==> src/rtl/approx_mul_arbiter.sv <==
// Round-robin front end sharing one external 8x8 approximate multiplier
// between N_REQ requesters, with an in-order credit-controlled result FIFO.
module approx_mul_arbiter #(
   parameter int N_REQ      = 4,
   parameter int FIFO_DEPTH = 4
) (
   input  logic                       clk,
   input  logic                       rst,
   input  logic [N_REQ-1:0]           req_valid,
   output logic [N_REQ-1:0]           req_ready,
   input  logic [8*N_REQ-1:0]         req_x,
   input  logic [8*N_REQ-1:0]         req_y,
   output logic [7:0]                 mul_x,
   output logic [7:0]                 mul_y,
   input  logic [15:0]                mul_z,
   output logic                       rsp_valid,
   input  logic                       rsp_ready,
   output logic [15:0]                rsp_data,
   output logic [$clog2(N_REQ)-1:0]   rsp_id,
   output logic                       busy
);

   localparam int IDW = $clog2(N_REQ);
   localparam int PW  = $clog2(FIFO_DEPTH);
   localparam int CW  = PW + 1;
   localparam logic [CW:0] DEPTH_C = (CW+1)'(FIFO_DEPTH);
   localparam logic [IDW-1:0] LAST_ID = IDW'(N_REQ - 1);

   logic           iss_valid;
   logic [7:0]     iss_x;
   logic [7:0]     iss_y;
   logic [IDW-1:0] iss_id;
   logic [IDW-1:0] rr_ptr;

   logic [15:0]    mem_data [FIFO_DEPTH];
   logic [IDW-1:0] mem_id   [FIFO_DEPTH];
   logic [PW-1:0]  wr_ptr;
   logic [PW-1:0]  rd_ptr;
   logic [PW:0]    fifo_count;

   logic           grant_found;
   logic [IDW-1:0] grant_idx;
   logic [IDW-1:0] j;
   logic [CW:0]    credit_sum;
   logic           credit_ok;
   logic           accept;
   logic [7:0]     sel_x;
   logic [7:0]     sel_y;
   logic           push;
   logic           pop;

   always_comb begin
      grant_found = 1'b0;
      grant_idx   = '0;
      j           = '0;
      for (int k = 0; k < N_REQ; k++) begin
         j = IDW'((int'(rr_ptr) + k) % N_REQ);
         if (!grant_found && req_valid[j]) begin
            grant_found = 1'b1;
            grant_idx   = j;
         end
      end
   end

   // Credit uses only registered state so rsp_ready never reaches req_ready
   assign credit_sum = {1'b0, fifo_count} + {{CW{1'b0}}, iss_valid};
   assign credit_ok  = credit_sum < DEPTH_C;
   assign accept     = grant_found & credit_ok & ~rst;

   always_comb begin
      req_ready = '0;
      if (accept) req_ready[grant_idx] = 1'b1;
   end

   always_comb begin
      sel_x = '0;
      sel_y = '0;
      for (int i = 0; i < N_REQ; i++) begin
         if (IDW'(i) == grant_idx) begin
            sel_x = req_x[8*i +: 8];
            sel_y = req_y[8*i +: 8];
         end
      end
   end

   always_ff @(posedge clk) begin
      if (rst) begin
         iss_valid <= 1'b0;
         iss_x     <= '0;
         iss_y     <= '0;
         iss_id    <= '0;
         rr_ptr    <= '0;
      end else begin
         iss_valid <= accept;
         if (accept) begin
            iss_x  <= sel_x;
            iss_y  <= sel_y;
            iss_id <= grant_idx;
            rr_ptr <= (grant_idx == LAST_ID) ? '0 : grant_idx + 1'b1;
         end
      end
   end

   assign mul_x = iss_x;
   assign mul_y = iss_y;

   assign push      = iss_valid;
   assign rsp_valid = (fifo_count != '0);
   assign pop       = rsp_valid & rsp_ready;

   always_ff @(posedge clk) begin
      if (push && !rst) begin
         mem_data[wr_ptr] <= mul_z;
         mem_id[wr_ptr]   <= iss_id;
      end
   end

   always_ff @(posedge clk) begin
      if (rst) begin
         wr_ptr     <= '0;
         rd_ptr     <= '0;
         fifo_count <= '0;
      end else begin
         if (push) wr_ptr <= wr_ptr + 1'b1;
         if (pop)  rd_ptr <= rd_ptr + 1'b1;
         unique case ({push, pop})
            2'b10:   fifo_count <= fifo_count + 1'b1;
            2'b01:   fifo_count <= fifo_count - 1'b1;
            default: fifo_count <= fifo_count;
         endcase
      end
   end

   assign rsp_data = mem_data[rd_ptr];
   assign rsp_id   = mem_id[rd_ptr];
   assign busy     = iss_valid | rsp_valid;

endmodule
==> config.mk <==
export PLATFORM = asap7
export DESIGN_NAME = approx_mul_arbiter
export DESIGN_NICKNAME = d
export VERILOG_FILES = /design/src/rtl/approx_mul_arbiter.sv
export SDC_FILE = /design/constraint.sdc
export NUM_CORES = 1
export LEC_CHECK = 0
export BUFFER_PORTS_ARGS = -buffer_cell BUFx4_ASAP7_75t_R
export CORE_MARGIN = 1.5
export CORE_UTILIZATION = 30
export CORNER = BC
export CTS_CLUSTER_DIAMETER = 25
export DETAILED_ROUTE_END_ITERATION = 10
export SYNTH_ARGS = -nofsm -noshare
export SYNTH_HDL_FRONTEND = slang
export SYNTH_SLANG_ARGS = --single-unit
==> constraint.sdc <==
# times in ps, capacitances in fF
create_clock -name clk -period 285 [get_ports clk]
set_input_delay 0 -clock clk [delete_from_list [all_inputs] [get_ports clk]]
set_output_delay 0 -clock clk [all_outputs]
set_load 5 [all_outputs]
# --- Word level (Yosys, flattened, before mapping) ---
# Memories as Yosys holds them, arrays and structs flattened. A register that Yosys moved wholly into a read port is not among the register bits.
# Index checks and enable logic that the tools add are counted.
word_totals:
  regBits: 28
  input_bits: 87
  memories: 2
  latch_bits: 0
  wordCells: 84
  out_inout_bits: 40
  mem_bits_rw: 72
  romBits: 0
mem_list:
  columns: ["name", "depth", "word_bits", "rd", "rd_ports_with_merged_regs", "wr", "line", "source"]
  rows:
  - ["mem_data", 4, 16, 1, 1, 1, "35", "logic [15:0] mem_data [FIFO_DEPTH];"]
  - ["mem_id", 4, 2, 1, 1, 1, "36", "logic [IDW-1:0] mem_id [FIFO_DEPTH];"]
op_classes:
  shift: 0
  mul: 0
  n_lt_le_gt_ge: 7
  bitwise: 5
  n_addsub: 9
  div_mod_pow: 0
  eq_ne: 6
  muxes: 35
  n_reduce_logical: 12
op_table:
  columns: ["cell", "count"]
  rows:
  - ["8-bit two-way mux", 8]
  - ["2-bit two-way mux", 9]
  - ["2-bit by 3-bit less-than comparator with 1-bit output (second input constant)", 5]
  - ["1-bit two-way mux", 11]
  - ["2-bit by 1-bit adder with 2-bit output (second input constant)", 4]
  - ["1-bit binary-select mux with 2-bit select", 4]
  - ["3-bit case mux with 2 select lines", 1]
  - ["1-bit logical AND", 5]
  - ["2-bit adder (second input constant)", 2]
  - ["3-bit by 1-bit adder with 4-bit output", 1]
  - ["2-bit == test (first input constant)", 2]
  - ["2-bit == test (second input constant)", 2]
  - ["1-bit logical NOT", 4]
  - ["4-bit by 3-bit less-than comparator with 1-bit output (second input constant)", 1]
  - ["4-bit two-way mux", 1]
  - ["3-bit by 1-bit adder with 3-bit output (second input constant)", 1]
  - ["1-bit AND", 3]
  - ["3-bit nonzero test", 1]
  - ["3-bit by 1-bit subtractor with 3-bit output (second input constant)", 1]
  - ["1-bit demux with 2-bit select", 1]
  - ["1-bit by 2-bit == test with 1-bit output (first input constant)", 1]
  - ["2-bit by 1-bit == test with 1-bit output (second input constant)", 1]
  - ["2-bit by 1-bit >= comparator with 1-bit output (second input constant)", 1]
  - ["2-bit logical NOT", 1]
  - ["3 further kinds", 3]

# --- Longest topological paths before layout ---
# Gate-level depths: netlist (run 1).
depth:
  depth_word: 17
  depth_mapped: 8
  depth_no_buf: 6

# --- Worst setup path before layout (run 1) ---
# No wires, ideal clock.
synth_timing:
  kind: "register to register"
  start: "register rr_ptr[0]"
  end: "register iss_x[2], in the netlist mul_x[2]"
  n_path_buf: 1
  t_required_ps: 275.8
  period_less_slack_ps: 190.6
  path_slack_ps: 94.4
  setup_time_ps: 9.2
  stages_incl_launch_ff: 8
  arrival_time_ps: 181.4
  path_cell_list: "DFFHQNx1 -> AND3x1 -> AO221x1 -> OR3x2 -> AND2x4 -> BUFx6f -> AO22x1 -> AO221x1"
synth_between:
  elab_chain_len: 17
  elab_cells_between_ends: 35
  cone_classes: "add/sub: 3; eq/ne: 3; mux: 20; bitwise: 2; reduce/logical: 7"
synth_lines:
  columns: ["item", "line", "source"]
  rows:
  - ["start: declaration", "33", "logic [IDW-1:0] rr_ptr;"]
  - ["start signal: assignment", "99", "rr_ptr <= (grant_idx == LAST_ID) ? '0 : grant_idx + 1'b1;"]
  - ["parallel branches: the longest is 17 deep, another holds 2-bit by 1-bit adder with 2-bit output", null, null]
  - ["end signal: assignment", "96", "iss_x <= sel_x;"]
  - ["end: declaration", "30", "logic [7:0] iss_x;"]
# Parallel ways; which one is timed is not known. The select of a mux whose other input is x is not followed.
# A chain may end at the register's enable or synchronous reset.

# --- Worst setup path after layout (run 1) ---
layout_timing:
  start: "register fifo_count[0]"
  end: "output req_ready[0]"
layout_between:
  elab_chain_len: 5
layout_lines:
  columns: ["item", "line", "source"]
  rows:
  - ["start: declaration", "39", "logic [PW:0] fifo_count;"]
  - ["start signal: assignment", "127", "2'b10: fifo_count <= fifo_count + 1'b1;"]
  - ["start signal: assignment", "128", "2'b01: fifo_count <= fifo_count - 1'b1;"]
  - ["start signal: assignment", "129", "default: fifo_count <= fifo_count;"]
  - ["3-bit by 1-bit adder with 4-bit output", "66", "assign credit_sum = {1'b0, fifo_count} + {{CW{1'b0}}, iss_valid};"]
  - ["4-bit by 3-bit less-than comparator with 1-bit output", "67", "assign credit_ok = credit_sum < DEPTH_C;"]
  - ["1-bit AND (2 in series)", "68", "assign accept = grant_found & credit_ok & ~rst;"]
  - ["4-bit two-way mux", "72", "if (accept) req_ready[grant_idx] = 1'b1;"]
  - ["end: declaration", "10", "output logic [N_REQ-1:0] req_ready,"]
# No other way between the ends.

==> flow_summary_export.csv, run 1 <==
group,metric,value,unit
clock_network,cts_tree,"built",
detailed_routing,ant_nets,0,
detailed_routing,vias,5897,
global_routing,grt_max_degree,61,
placement,dp_hpwl,1140,um
clock_network,postCtsSetupRepairBufs,0,
clock_network,cts.sinks,102,
logic_synthesis,yosysTopAreaCell,"DFFHQNx1",
cells_and_area,fin_nets,950,
placement,globalplace.congestion,0.524,
timing,finalSetupViolCount,0,
detailed_routing,vias_per_cell,6.01,
critical_path,path_max_fanout,18,
job,drv_cap,0,
pwr,design_power_total,2.44,mW
pwr,leakage,60.4,nW
logic_synthesis,synth_seq_cells,102,
logic_synthesis,avgSynthCellArea,0.121,um^2
cells_and_area,diodes,0,
floorplanning,start_util,30.7,%
critical_path,crit_required,285,ps
global_routing,overflow,0,
clock_network,clk_latency,49,ps
run_status,outcome,"completed",
timing,fin_crit_sh,93.8,%
detailed_routing,wl_per_cell,1.68,um
critical_path,crit_arrival,267,ps
logic_synthesis,synth_area_leaders,"DFFHQNx1 40%, AO21x1 12%, NOR2x1 8.2%",
pwr,power_density,24200,nW/um^2
timing,tns,0,ps
clock_network,clk_pin_slew_worst_paths,20,ps
logic_synthesis,async_reset_ff_share,0,%
timing,rsz0062_at_grt,"false",
cells_and_area,area_delta_synth_final,36.3,%
detailed_routing,dr.first_iter.drc_count,117,
detailed_routing,firstDrtPassIters,4,
clock_network,cts_root_buf,"BUFx4",
logic_synthesis,synth.top_cell.area_share,40.2,%
timing,hold_viol,0,
logic_synthesis,ys_seq_area_share,40.2,%
timing,relSlewSlack,65.1,%
cells_and_area,drive_gt1_share,43.8,%
detailed_routing,wirelength,1650,um
floorplanning,io-pin-count,127,
clock_network,cts_buffers,9,
clock_network,h-tree-depth,3,
logic_synthesis,yosys_warnings,1,
critical_path,reg2reg_from,"rr_ptr[1]",
hold_path,min-delay-path-class,"primary input to register",
logic_synthesis,synth_flop_cell,"DFFHQNx1",
critical_path,startpoint_type,"register",
global_routing,grt_pass1_vias,5549,
floorplanning,fp.dieArea,350,um^2
timing,max_freq,3.74,GHz
critical_path,crit_type,"register to output port",
hold_path,min_from,"rst",
floorplanning,core_area,241,um^2
detailed_routing,drc_errors,0,
timing,skew,2.89,ps
global_routing,grt_pass1_wl,2610,um
placement,portBuffers,126,
logic_synthesis,synth_cells,613,
clock_network,cts_buffer_depth,2,
logic_synthesis,syn-num-nets,700,
timing,worstMarginPinSlew,112,ps
timing,min_period,267,ps
timing,finalMaxSlewViolations,0,
floorplanning,die-height,18.7,um
global_routing,grt_util_all_layers,5.77,%
floorplanning,die_w,18.7,um
critical_path,critPathLaunch,"fifo_count[0]",
pwr,max-vdd-ir-drop,7350,uV
floorplanning,num_rows,57,
critical_path,setup.worst_path.end_class,"output port",
logic_synthesis,yosysUniqueCellTypes,29,
logic_synthesis,synth_area,73.9,um^2
timing,hold-worst-slack,3.98,ps
-- power breakdown --
group,internal [mW],switching (mW),leakage (nW)
combinational,0.602,0.443,42.7
sequential,0.860,0.149,15.6
clock,0.210,0.177,2.00
-- metrics by stage --
| step | util (%) | setup slack (ps) | cells | area, um^2 |
|---|---|---|---|---|
| 2_1_floorplan | - | 94.4 | 613 | 73.9 |
| 3_3_place_gp | 36.3 | 65.5 | 817 | 87.6 |
| 3_5_place_dp | 36.3 | 64.9 | 817 | 87.6 |
| 4_1_cts | 41.8 | 16.3 | 982 | 101 |
| 5_1_grt | 41.8 | 8.88 | 982 | 101 |
| 6_report | 41.8 | 17.6 | 982 | 101 |
-- flip-flops by register name (all words and copies together), names as in the netlist, named ones only --
| register | cells |
|---|---|
| mul_x | 8 |
| mem_id | 8 |
| mul_y | 8 |
| mem_data | 64 |
| iss_valid | 1 |
| iss_id | 2 |
| rd_ptr | 2 |
| rr_ptr | 2 |
| wr_ptr | 2 |
| fifo_count | 3 |
-- final cells by class --
type	count	area, um^2
clock buffers	16	2.32
fillers	1226	140
inverters	84	3.67
multi-input cells	382	37.0
flip-flops and latches	102	29.8
well taps	114	3.32
repair buffers	284	24.7
-- logic make-up (layout without fill, tap and decap cells) --
group           after synthesis  in the layout  synth area share, %
compound gates              186            186                 25.9
simple gates                191            191                 23.1
xor+xnor                      5              5                 1.09
flops                       102            102                 40.2
buf+inv                     129            384                 9.71
-- cells in the final DEF, fill, tap and decap left out, types with 2 or more instances in the layout --
cell type,synthesis,layout
BUFx6f,2,3
XOR2x2,3,3
AO21x1,105,105
OA211x2,21,21
XNOR2x2,2,2
DFFHQNx1,102,101
OA21x2,26,26
OAI21x1,2,2
BUFx2,38,151
BUFx3,5,6
INVx1,84,84
AO221x1,17,17
AND3x1,18,18
BUFx12,0,3
NOR2x1,69,69
OR4x1,2,2
NAND2x1,48,48
OR3x1,22,22
AND4x1,4,4
AND2x4,2,2
AO22x1,11,11
BUFx4,0,135
AND2x2,22,22
-- critical path, stage by stage, from the launching register on --
cell and delay [ps]:
DFFHQNx1 59, OR3x1 18, AND4x1 58, BUFx3 34
AND3x1 20, BUFx4 22
-- metal layers --
metal | vias up | wire, um | track usage (%)
M3 | 246 | 708 | 10.6
M6 | 0 | 0 | 0
M1 | 2525 | - | -
M2 | 3074 | 683 | 12.2
M4 | 52 | 199 | 3.72
M7 | - | 0 | 0
M5 | 0 | 61 | 1.85
-- worst paths after layout --
path              slack (ps)             end  cells past startpoint
setup / recovery          18    req_ready[0]                      5
hold / removal             4       iss_id[1]                      4
setup reg to reg          43        mul_y[6]                      7
hold reg to reg           45  mem_data[3][0]                      2
-- repair_timing --
action,4_1_cts,5_1_grt
hold buffers,149,0
hold endpoints to repair,88,0
gates resized for setup,0,0
-- cells in the mapped netlist (3+ instances only) --
library cell and count:
AND4x1 4, XOR2x2 3, OR3x1 22, AND2x2 22
DFFHQNx1 102, BUFx3 5, AND3x1 18, BUFx2 38
NOR2x1 69, AO221x1 17, OA21x2 26, AO22x1 11
AO21x1 105, NAND2x1 48, INVx1 84, OA211x2 21
No activity file was read; power rests on OpenSTA's default activity.
==> run 2: changes to the inputs <==
ABC_AREA = 1   (was unset)
==> run 2 against run 1 <==
  * Synthesized cell count rose by 6.7%
  * Total power grew 76%
  * Wire length grew 21%
  * Via count grew 15%
  * Largest cell class unchanged
==> flow_summary_export.csv, run 2 <==
group,metric,value,unit
run_status,outcome,"completed",
logic_synthesis,synth_area,81.5,um^2
logic_synthesis,yosys_warnings,1,
floorplanning,fp.dieArea,380,um^2
timing,finalMaxSlewViolations,0,
detailed_routing,vias,6792,
pwr,switchingPower,1.82,mW
critical_path,crit_arrival,283,ps
placement,dp_hpwl,1280,um
global_routing,grt_max_degree,37,
critical_path,startpoint_type,"register",
detailed_routing,vias_per_cell,6.11,
clock_network,cts.sinks,102,
hold_path,min_path_cells,6,
cells_and_area,final_cells,1112,
floorplanning,die_w,19.5,um
logic_synthesis,synthTopCellsByCount,"118 x NAND2x1, 102 x DFFHQNx1, 94 x AO21x1, 81 x OA21x2, 49 x INVx1",
logic_synthesis,syn-num-nets,741,
pwr,leakage,73.4,nW
logic_synthesis,yosysUniqueCellTypes,28,
pwr,power.share.switching,42.5,%
critical_path,crit_buf_inv,5,
timing,relSlewSlack,65.0,%
placement,portBuffers,126,
clock_network,cts_buffer_depth,2,
floorplanning,core_area,267,um^2
cells_and_area,fin_nets,1075,
detailed_routing,wl_per_cell,1.80,um
timing,fin_crit_sh,99.5,%
clock_network,cts_tree,"built",
detailed_routing,firstDrtPassIters,4,
hold_path,min_from,"req_x[8]",
global_routing,grt_pass1_vias,6374,
global_routing,grt_util_all_layers,6.14,%
critical_path,rrSetupSlack,7,ps
critical_path,crit_top_cell,"NAND2x2",
logic_synthesis,yosysTopAreaCell,"DFFHQNx1",
critical_path,crit_type,"register to output port",
pwr,design_power_total,4.29,mW
cells_and_area,area_delta_synth_final,42.1,%
detailed_routing,wirelength,2000,um
job,drv_cap,0,
detailed_routing,ant_nets,0,
hold_path,min-delay-path-class,"primary input to register",
critical_path,r2r-end,"mul_x[2]",
logic_synthesis,async_reset_ff_share,0,%
logic_synthesis,synth.top_cell.area_share,36.5,%
logic_synthesis,synth_fa_ha_area_share,0,%
timing,min_period,283,ps
global_routing,grt_pass1_wl,3110,um
timing,hold_viol,0,
detailed_routing,dr.first_iter.drc_count,76,
pwr,clkPwrFrac,6.9,%
cells_and_area,stdcell_area,116,um^2
pwr,max-vdd-ir-drop,14200,uV
floorplanning,num_rows,60,
cells_and_area,largest_reg_flops,64,
logic_synthesis,yosys.area_share.simple,29.2,%
critical_path,path_max_fanout,12,
critical_path,crit_required,285,ps
logic_synthesis,ys_seq_area_share,36.5,%
clock_network,clk_latency,51,ps
critical_path,path_cells,"BUFx6f, INVx4, NAND2x2, NAND2x1, NAND2x2, INVx1, NOR2x2, NOR2x1, AOI21x1, BUFx10, NAND2x2, NOR2x2, BUFx6f",
critical_path,reg2regPathDepth,16,
critical_path,reg2reg_from,"rr_ptr[0]",
floorplanning,die-height,19.5,um
timing,max_freq,3.53,GHz
cells_and_area,diodes,0,
logic_synthesis,synth-compound-area-share,26.6,%
logic_synthesis,synth_flop_cell,"DFFHQNx1",
timing,skew,3.58,ps
logic_synthesis,yosysMostFrequentCell,"NAND2x1",
hold_path,hold_path_end,"mul_x[0]",
floorplanning,io-pin-count,127,
cells_and_area,final_common_cell,"BUFx2",
cells_and_area,largest_register,"mem_data",
logic_synthesis,synth_seq_cells,102,
timing,rsz0062_at_grt,"true",
pwr,internal_power,2.47,mW
critical_path,critPathLaunch,"rr_ptr[0]",
logic_synthesis,avgSynthCellArea,0.125,um^2
critical_path,max_stage_delay,44,ps
pwr,power_frac_comb,66.7,%
critical_path,path_delay_family,"simple AND/OR/NAND/NOR gates",
clock_network,cts_root_buf,"BUFx4",
cells_and_area,final_cell_mix,"205 x BUFx2, 133 x BUFx4, 115 x NAND2x1",
logic_synthesis,synth_comb_area_leader,"simple AND/OR/NAND/NOR gates",
logic_synthesis,synth_area_leaders,"DFFHQNx1 36%, NAND2x1 13%, OA21x2 10%",
clock_network,clk_pin_slew_worst_paths,23,ps
timing,worstMarginPinSlew,112,ps
logic_synthesis,synth_xor_area_share,0.411,%
placement,post-place-cells,873,
pwr,power_density,37000,nW/um^2
logic_synthesis,synth_cells,654,
critical_path,setup.worst_path.end_class,"output port",
clock_network,cts_buffers,9,
placement,dpl_cell_area,96.3,um^2
clock_network,h-tree-depth,3,
detailed_routing,drc_errors,0,
global_routing,overflow,0,
floorplanning,start_util,30.6,%
pwr,power.share.sequential,26.3,%
placement,globalplace.congestion,0.525,
critical_path,cpMaxStageDelayCell,"DFFHQNx1",
cells_and_area,drive_gt1_share,49.5,%
timing,finalSetupViolCount,0,
==> run 2: worst max-delay path by stage <==
stage          slack [ps]      endpoint  depth (start not counted)
2_1_floorplan          30     rr_ptr[1]                         12
3_3_place_gp           17     rr_ptr[1]                         12
3_5_place_dp           13     rr_ptr[1]                         12
4_1_cts                -2  req_ready[1]                         13
5_1_grt               -11  req_ready[1]                         13
6_report                2  req_ready[1]                         13
==> run 2: worst min-delay path: cells and delay by family <==
kind            cells  cell delay (ps)
compound gates      2               21
buf+inv             4               45
==> run 2: layout make-up <==
type	count	area, um^2
Clock buffer	10	0.991
Clock inverter	5	0.758
Fill cell	1296	151
Inverter	52	2.35
Multi-Input combinational cell	455	46.2
Sequential cell	102	29.8
Tap cell	120	3.50
Timing Repair Buffer	368	32.3
==> run 2: stage by stage <==
step / hold WS, ps / utilization, % / setup TNS [ps] / worst slack [ps]
after floorplan: 4.55 / - / 0 / 30.2
after global placement: 22.6 / 36.1 / 0 / 16.7
after detailed placement: 22.8 / 36.1 / 0 / 12.7
after CTS: -10.6 / 42.3 / -1.67 / -1.53
after global routing: 0.931 / 43.4 / -38.4 / -11.0
final: 2.63 / 43.4 / 0 / 1.54
==> run 2: cells by family (layout without fill, tap and decap cells) <==
group / Yosys count / in the layout
buf+inv: 97 / 435
compound gates: 219 / 219
flops: 102 / 102
xor+xnor: 2 / 2
simple gates: 234 / 234
==> run 2: repair_timing <==
item,CTS,global route
setup endpoints to repair,4,20
setup buffers,11,8
gates cloned,3,1
pin swaps,7,10
gates resized for setup,10,14
hold endpoints to repair,89,15
hold buffers,181,23
==> run 2: power groups by stage <==
stage          clock network (mW)  registers, mW  logic, mW
2_1_floorplan                   0           1.13       1.97
3_3_place_gp                    0           1.15       2.36
3_5_place_dp                    0           1.15       2.37
4_1_cts                     0.303           1.13       2.72
5_1_grt                     0.318           1.14       2.98
6_report                    0.297           1.13       2.86
==> run 2: routing by layer <==
layer	track usage, %	vias to the layer above	routed length [um]	share of wire (%)
M2	13.4	3614	792	40
M5	1.83	0	71	3.6
M1	-	2825	-	-
M6	0	0	0	0
M4	2.85	66	179	9.0
M3	12.0	287	957	48
M7	0	-	0	0
==> run 3: changes to the inputs <==
clock period = 270 ps   (was 285 ps; I/O delays follow)
==> run 3 against run 2 <==
  * The run now ends with setup timing unresolved
  * Sequential cell count is the same
  * Global-route usage is essentially flat
  * Clock power grew 37%
  * Setup slack lost 5.2 ps
  * Sequential power grew 5%
  * Total power grew 6.6%
  * Register-to-register slack lost 11 ps
==> flow_summary_export.csv, run 3 (synthesized netlist as in run 2, its figures left out) <==
group,metric,value,unit
timing,hold_viol,0,
timing,fin_crit_sh,101,%
timing,skew,4.77,ps
pwr,power_frac_comb,65.0,%
clock_network,clk_pin_slew_worst_paths,28,ps
placement,dp_hpwl,1260,um
cells_and_area,largest_reg_flops,64,
critical_path,max_stage_delay,45,ps
global_routing,grt_pass1_vias,6561,
pwr,internal_power,2.62,mW
run_status,outcome,"finished, violations left",
critical_path,reg2reg_from,"rr_ptr[0]",
pwr,power.share.sequential,26.0,%
detailed_routing,m3_length,973,um
placement,place_ws,9.47,ps
critical_path,reg2regPathDepth,14,
timing,rsz0062_at_grt,"true",
critical_path,path_max_fanout,5,
placement,portBuffers,126,
cells_and_area,final_cells,1152,
cells_and_area,drive_gt1_share,51.6,%
global_routing,grt_pass1_wl,3130,um
cells_and_area,area_delta_synth_final,47.3,%
pwr,max-vdd-ir-drop,15300,uV
detailed_routing,wl_per_cell,1.74,um
cells_and_area,stdcell_area,120,um^2
detailed_routing,drc_errors,0,
critical_path,rrSetupSlack,-4,ps
cells_and_area,final_cell_mix,"230 x BUFx2, 131 x BUFx4, 113 x NAND2x1",
critical_path,crit_required,270,ps
floorplanning,die-height,19.5,um
job,drv_cap,0,
timing,tns,-14.8,ps
timing,max_freq,3.65,GHz
hold_path,min_path_cells,6,
critical_path,crit_buf_inv,5,
detailed_routing,vias,7053,
detailed_routing,m2_length,766,um
cells_and_area,diodes,0,
critical_path,setup.worst_path.end_class,"output port",
hold_path,hold_path_end,"mul_x[6]",
pwr,clkPwrFrac,8.9,%
pwr,design_power_total,4.57,mW
critical_path,path_delay_family,"simple AND/OR/NAND/NOR gates",
global_routing,grt_max_degree,37,
critical_path,path_cells,"BUFx6f, INVx6, NAND2x2, NAND2x2, NAND2x2, NOR2x1, NAND2x2, BUFx3, AOI21x1, BUFx10, NAND2x2, NOR2x2, BUFx6f",
pwr,switchingPower,1.94,mW
detailed_routing,dr.first_iter.drc_count,88,
floorplanning,start_util,30.6,%
floorplanning,fp.dieArea,380,um^2
placement,post-place-cells,879,
placement,dpl_cell_area,96.8,um^2
clock_network,cts_tree,"built",
timing,min_period,274,ps
clock_network,h-tree-depth,3,
cells_and_area,final_util,45.0,%
critical_path,r2r-end,"mul_x[7]",
critical_path,crit_top_cell,"NAND2x2",
critical_path,crit_type,"register to output port",
critical_path,cpMaxStageDelayCell,"DFFHQNx1",
cells_and_area,final_common_cell,"BUFx2",
timing,relSlewSlack,68.7,%
run_status,failed_checks,"setup timing",
hold_path,min_from,"req_x[30]",
cells_and_area,largest_register,"mem_data",
detailed_routing,vias_per_cell,6.12,
global_routing,overflow,0,
floorplanning,io-pin-count,127,
pwr,power_density,38000,nW/um^2
cells_and_area,fin_nets,1114,
floorplanning,die_w,19.5,um
detailed_routing,wl_m4,197,um
pwr,leakage,75.8,nW
timing,setup_slack,-3.68,ps
detailed_routing,wirelength,2010,um
detailed_routing,firstDrtPassIters,4,
timing,worstMarginPinSlew,100,ps
detailed_routing,ant_nets,0,
global_routing,grt_util_all_layers,6.16,%
critical_path,startpoint_type,"register",
clock_network,cts_root_buf,"BUFx4",
clock_network,cts_buffer_depth,2,
pwr,power.share.switching,42.6,%
hold_path,min-delay-path-class,"primary input to register",
clock_network,clk_latency,52,ps
timing,finalSetupViolCount,6,
placement,globalplace.congestion,0.522,
floorplanning,num_rows,60,
critical_path,crit_arrival,274,ps
clock_network,cts.sinks,102,
timing,finalMaxSlewViolations,0,
clock_network,cts_buffers,9,
timing,hold-worst-slack,1.38,ps
floorplanning,core_area,267,um^2
run 3: cell count changes in the layout (fill, tap and decap cells not counted), sizes merged:
| cell | change |
|---|---|
| BUF | +39 |
| CKINVDC | +4 |
| INV | -3 |
run 3: repair_timing:
action,4_1_cts,5_1_grt
hold buffers,185,45
setup endpoints to repair,4,20
setup buffers,25,3
gates cloned,2,0
resized for setup,19,8
pin swaps,16,7
hold endpoints to repair,89,16
run 3: final cells by class:
type	count	area [um^2]
multi-input combinational	455	46.3
clock buffer	10	1.36
timing repair buffer	407	35.0
sequential	102	29.8
fill	1293	147
inverter	52	2.39
clock inverter	6	1.84
tap	120	3.50
run 3: routing by layer:
metal  GRT usage (%)  part of all wire (%)
M2              13.0                    38
M3              12.2                    48
M4              3.30                   9.8
M5              1.57                   3.6
M6                 0                     0
M7                 0                     0
run 3: power by group through the flow:
stage | clock, mW | combinational [mW] | sequential, mW
6_report | 0.408 | 2.97 | 1.19
5_1_grt | 0.432 | 3.09 | 1.21
4_1_cts | 0.414 | 2.92 | 1.19
3_5_place_dp | 0 | 2.56 | 1.22
3_3_place_gp | 0 | 2.56 | 1.22
2_1_floorplan | 0 | 2.08 | 1.19
run 3: worst max path at each step:
stage / end / depth (start not counted) / startpoint / slack, ps
detailed placement: mul_y[7] / 13 / rr_ptr[0] / 9
finish: req_ready[1] / 13 / rr_ptr[0] / -4
CTS: req_ready[1] / 13 / rr_ptr[0] / -4
floorplan: rr_ptr[1] / 12 / rr_ptr[0] / 15
global route: req_ready[1] / 13 / rr_ptr[0] / -16
global placement: rr_ptr[1] / 12 / rr_ptr[0] / 12
run 3: worst register-to-register path, stage delays in order, from the launching register on:
cell	delay, ps
DFFHQNx1	45
BUFx6f	20
XOR2x1	20
OAI21x1	16
BUFx3	19
OAI21x1	11
BUFx3	15
AOI21x1	7
OAI21x1	14
BUFx3	16
BUFx3	18
BUFx12f	18
AND3x1	25
NOR2x1	12
AOI21x1	10
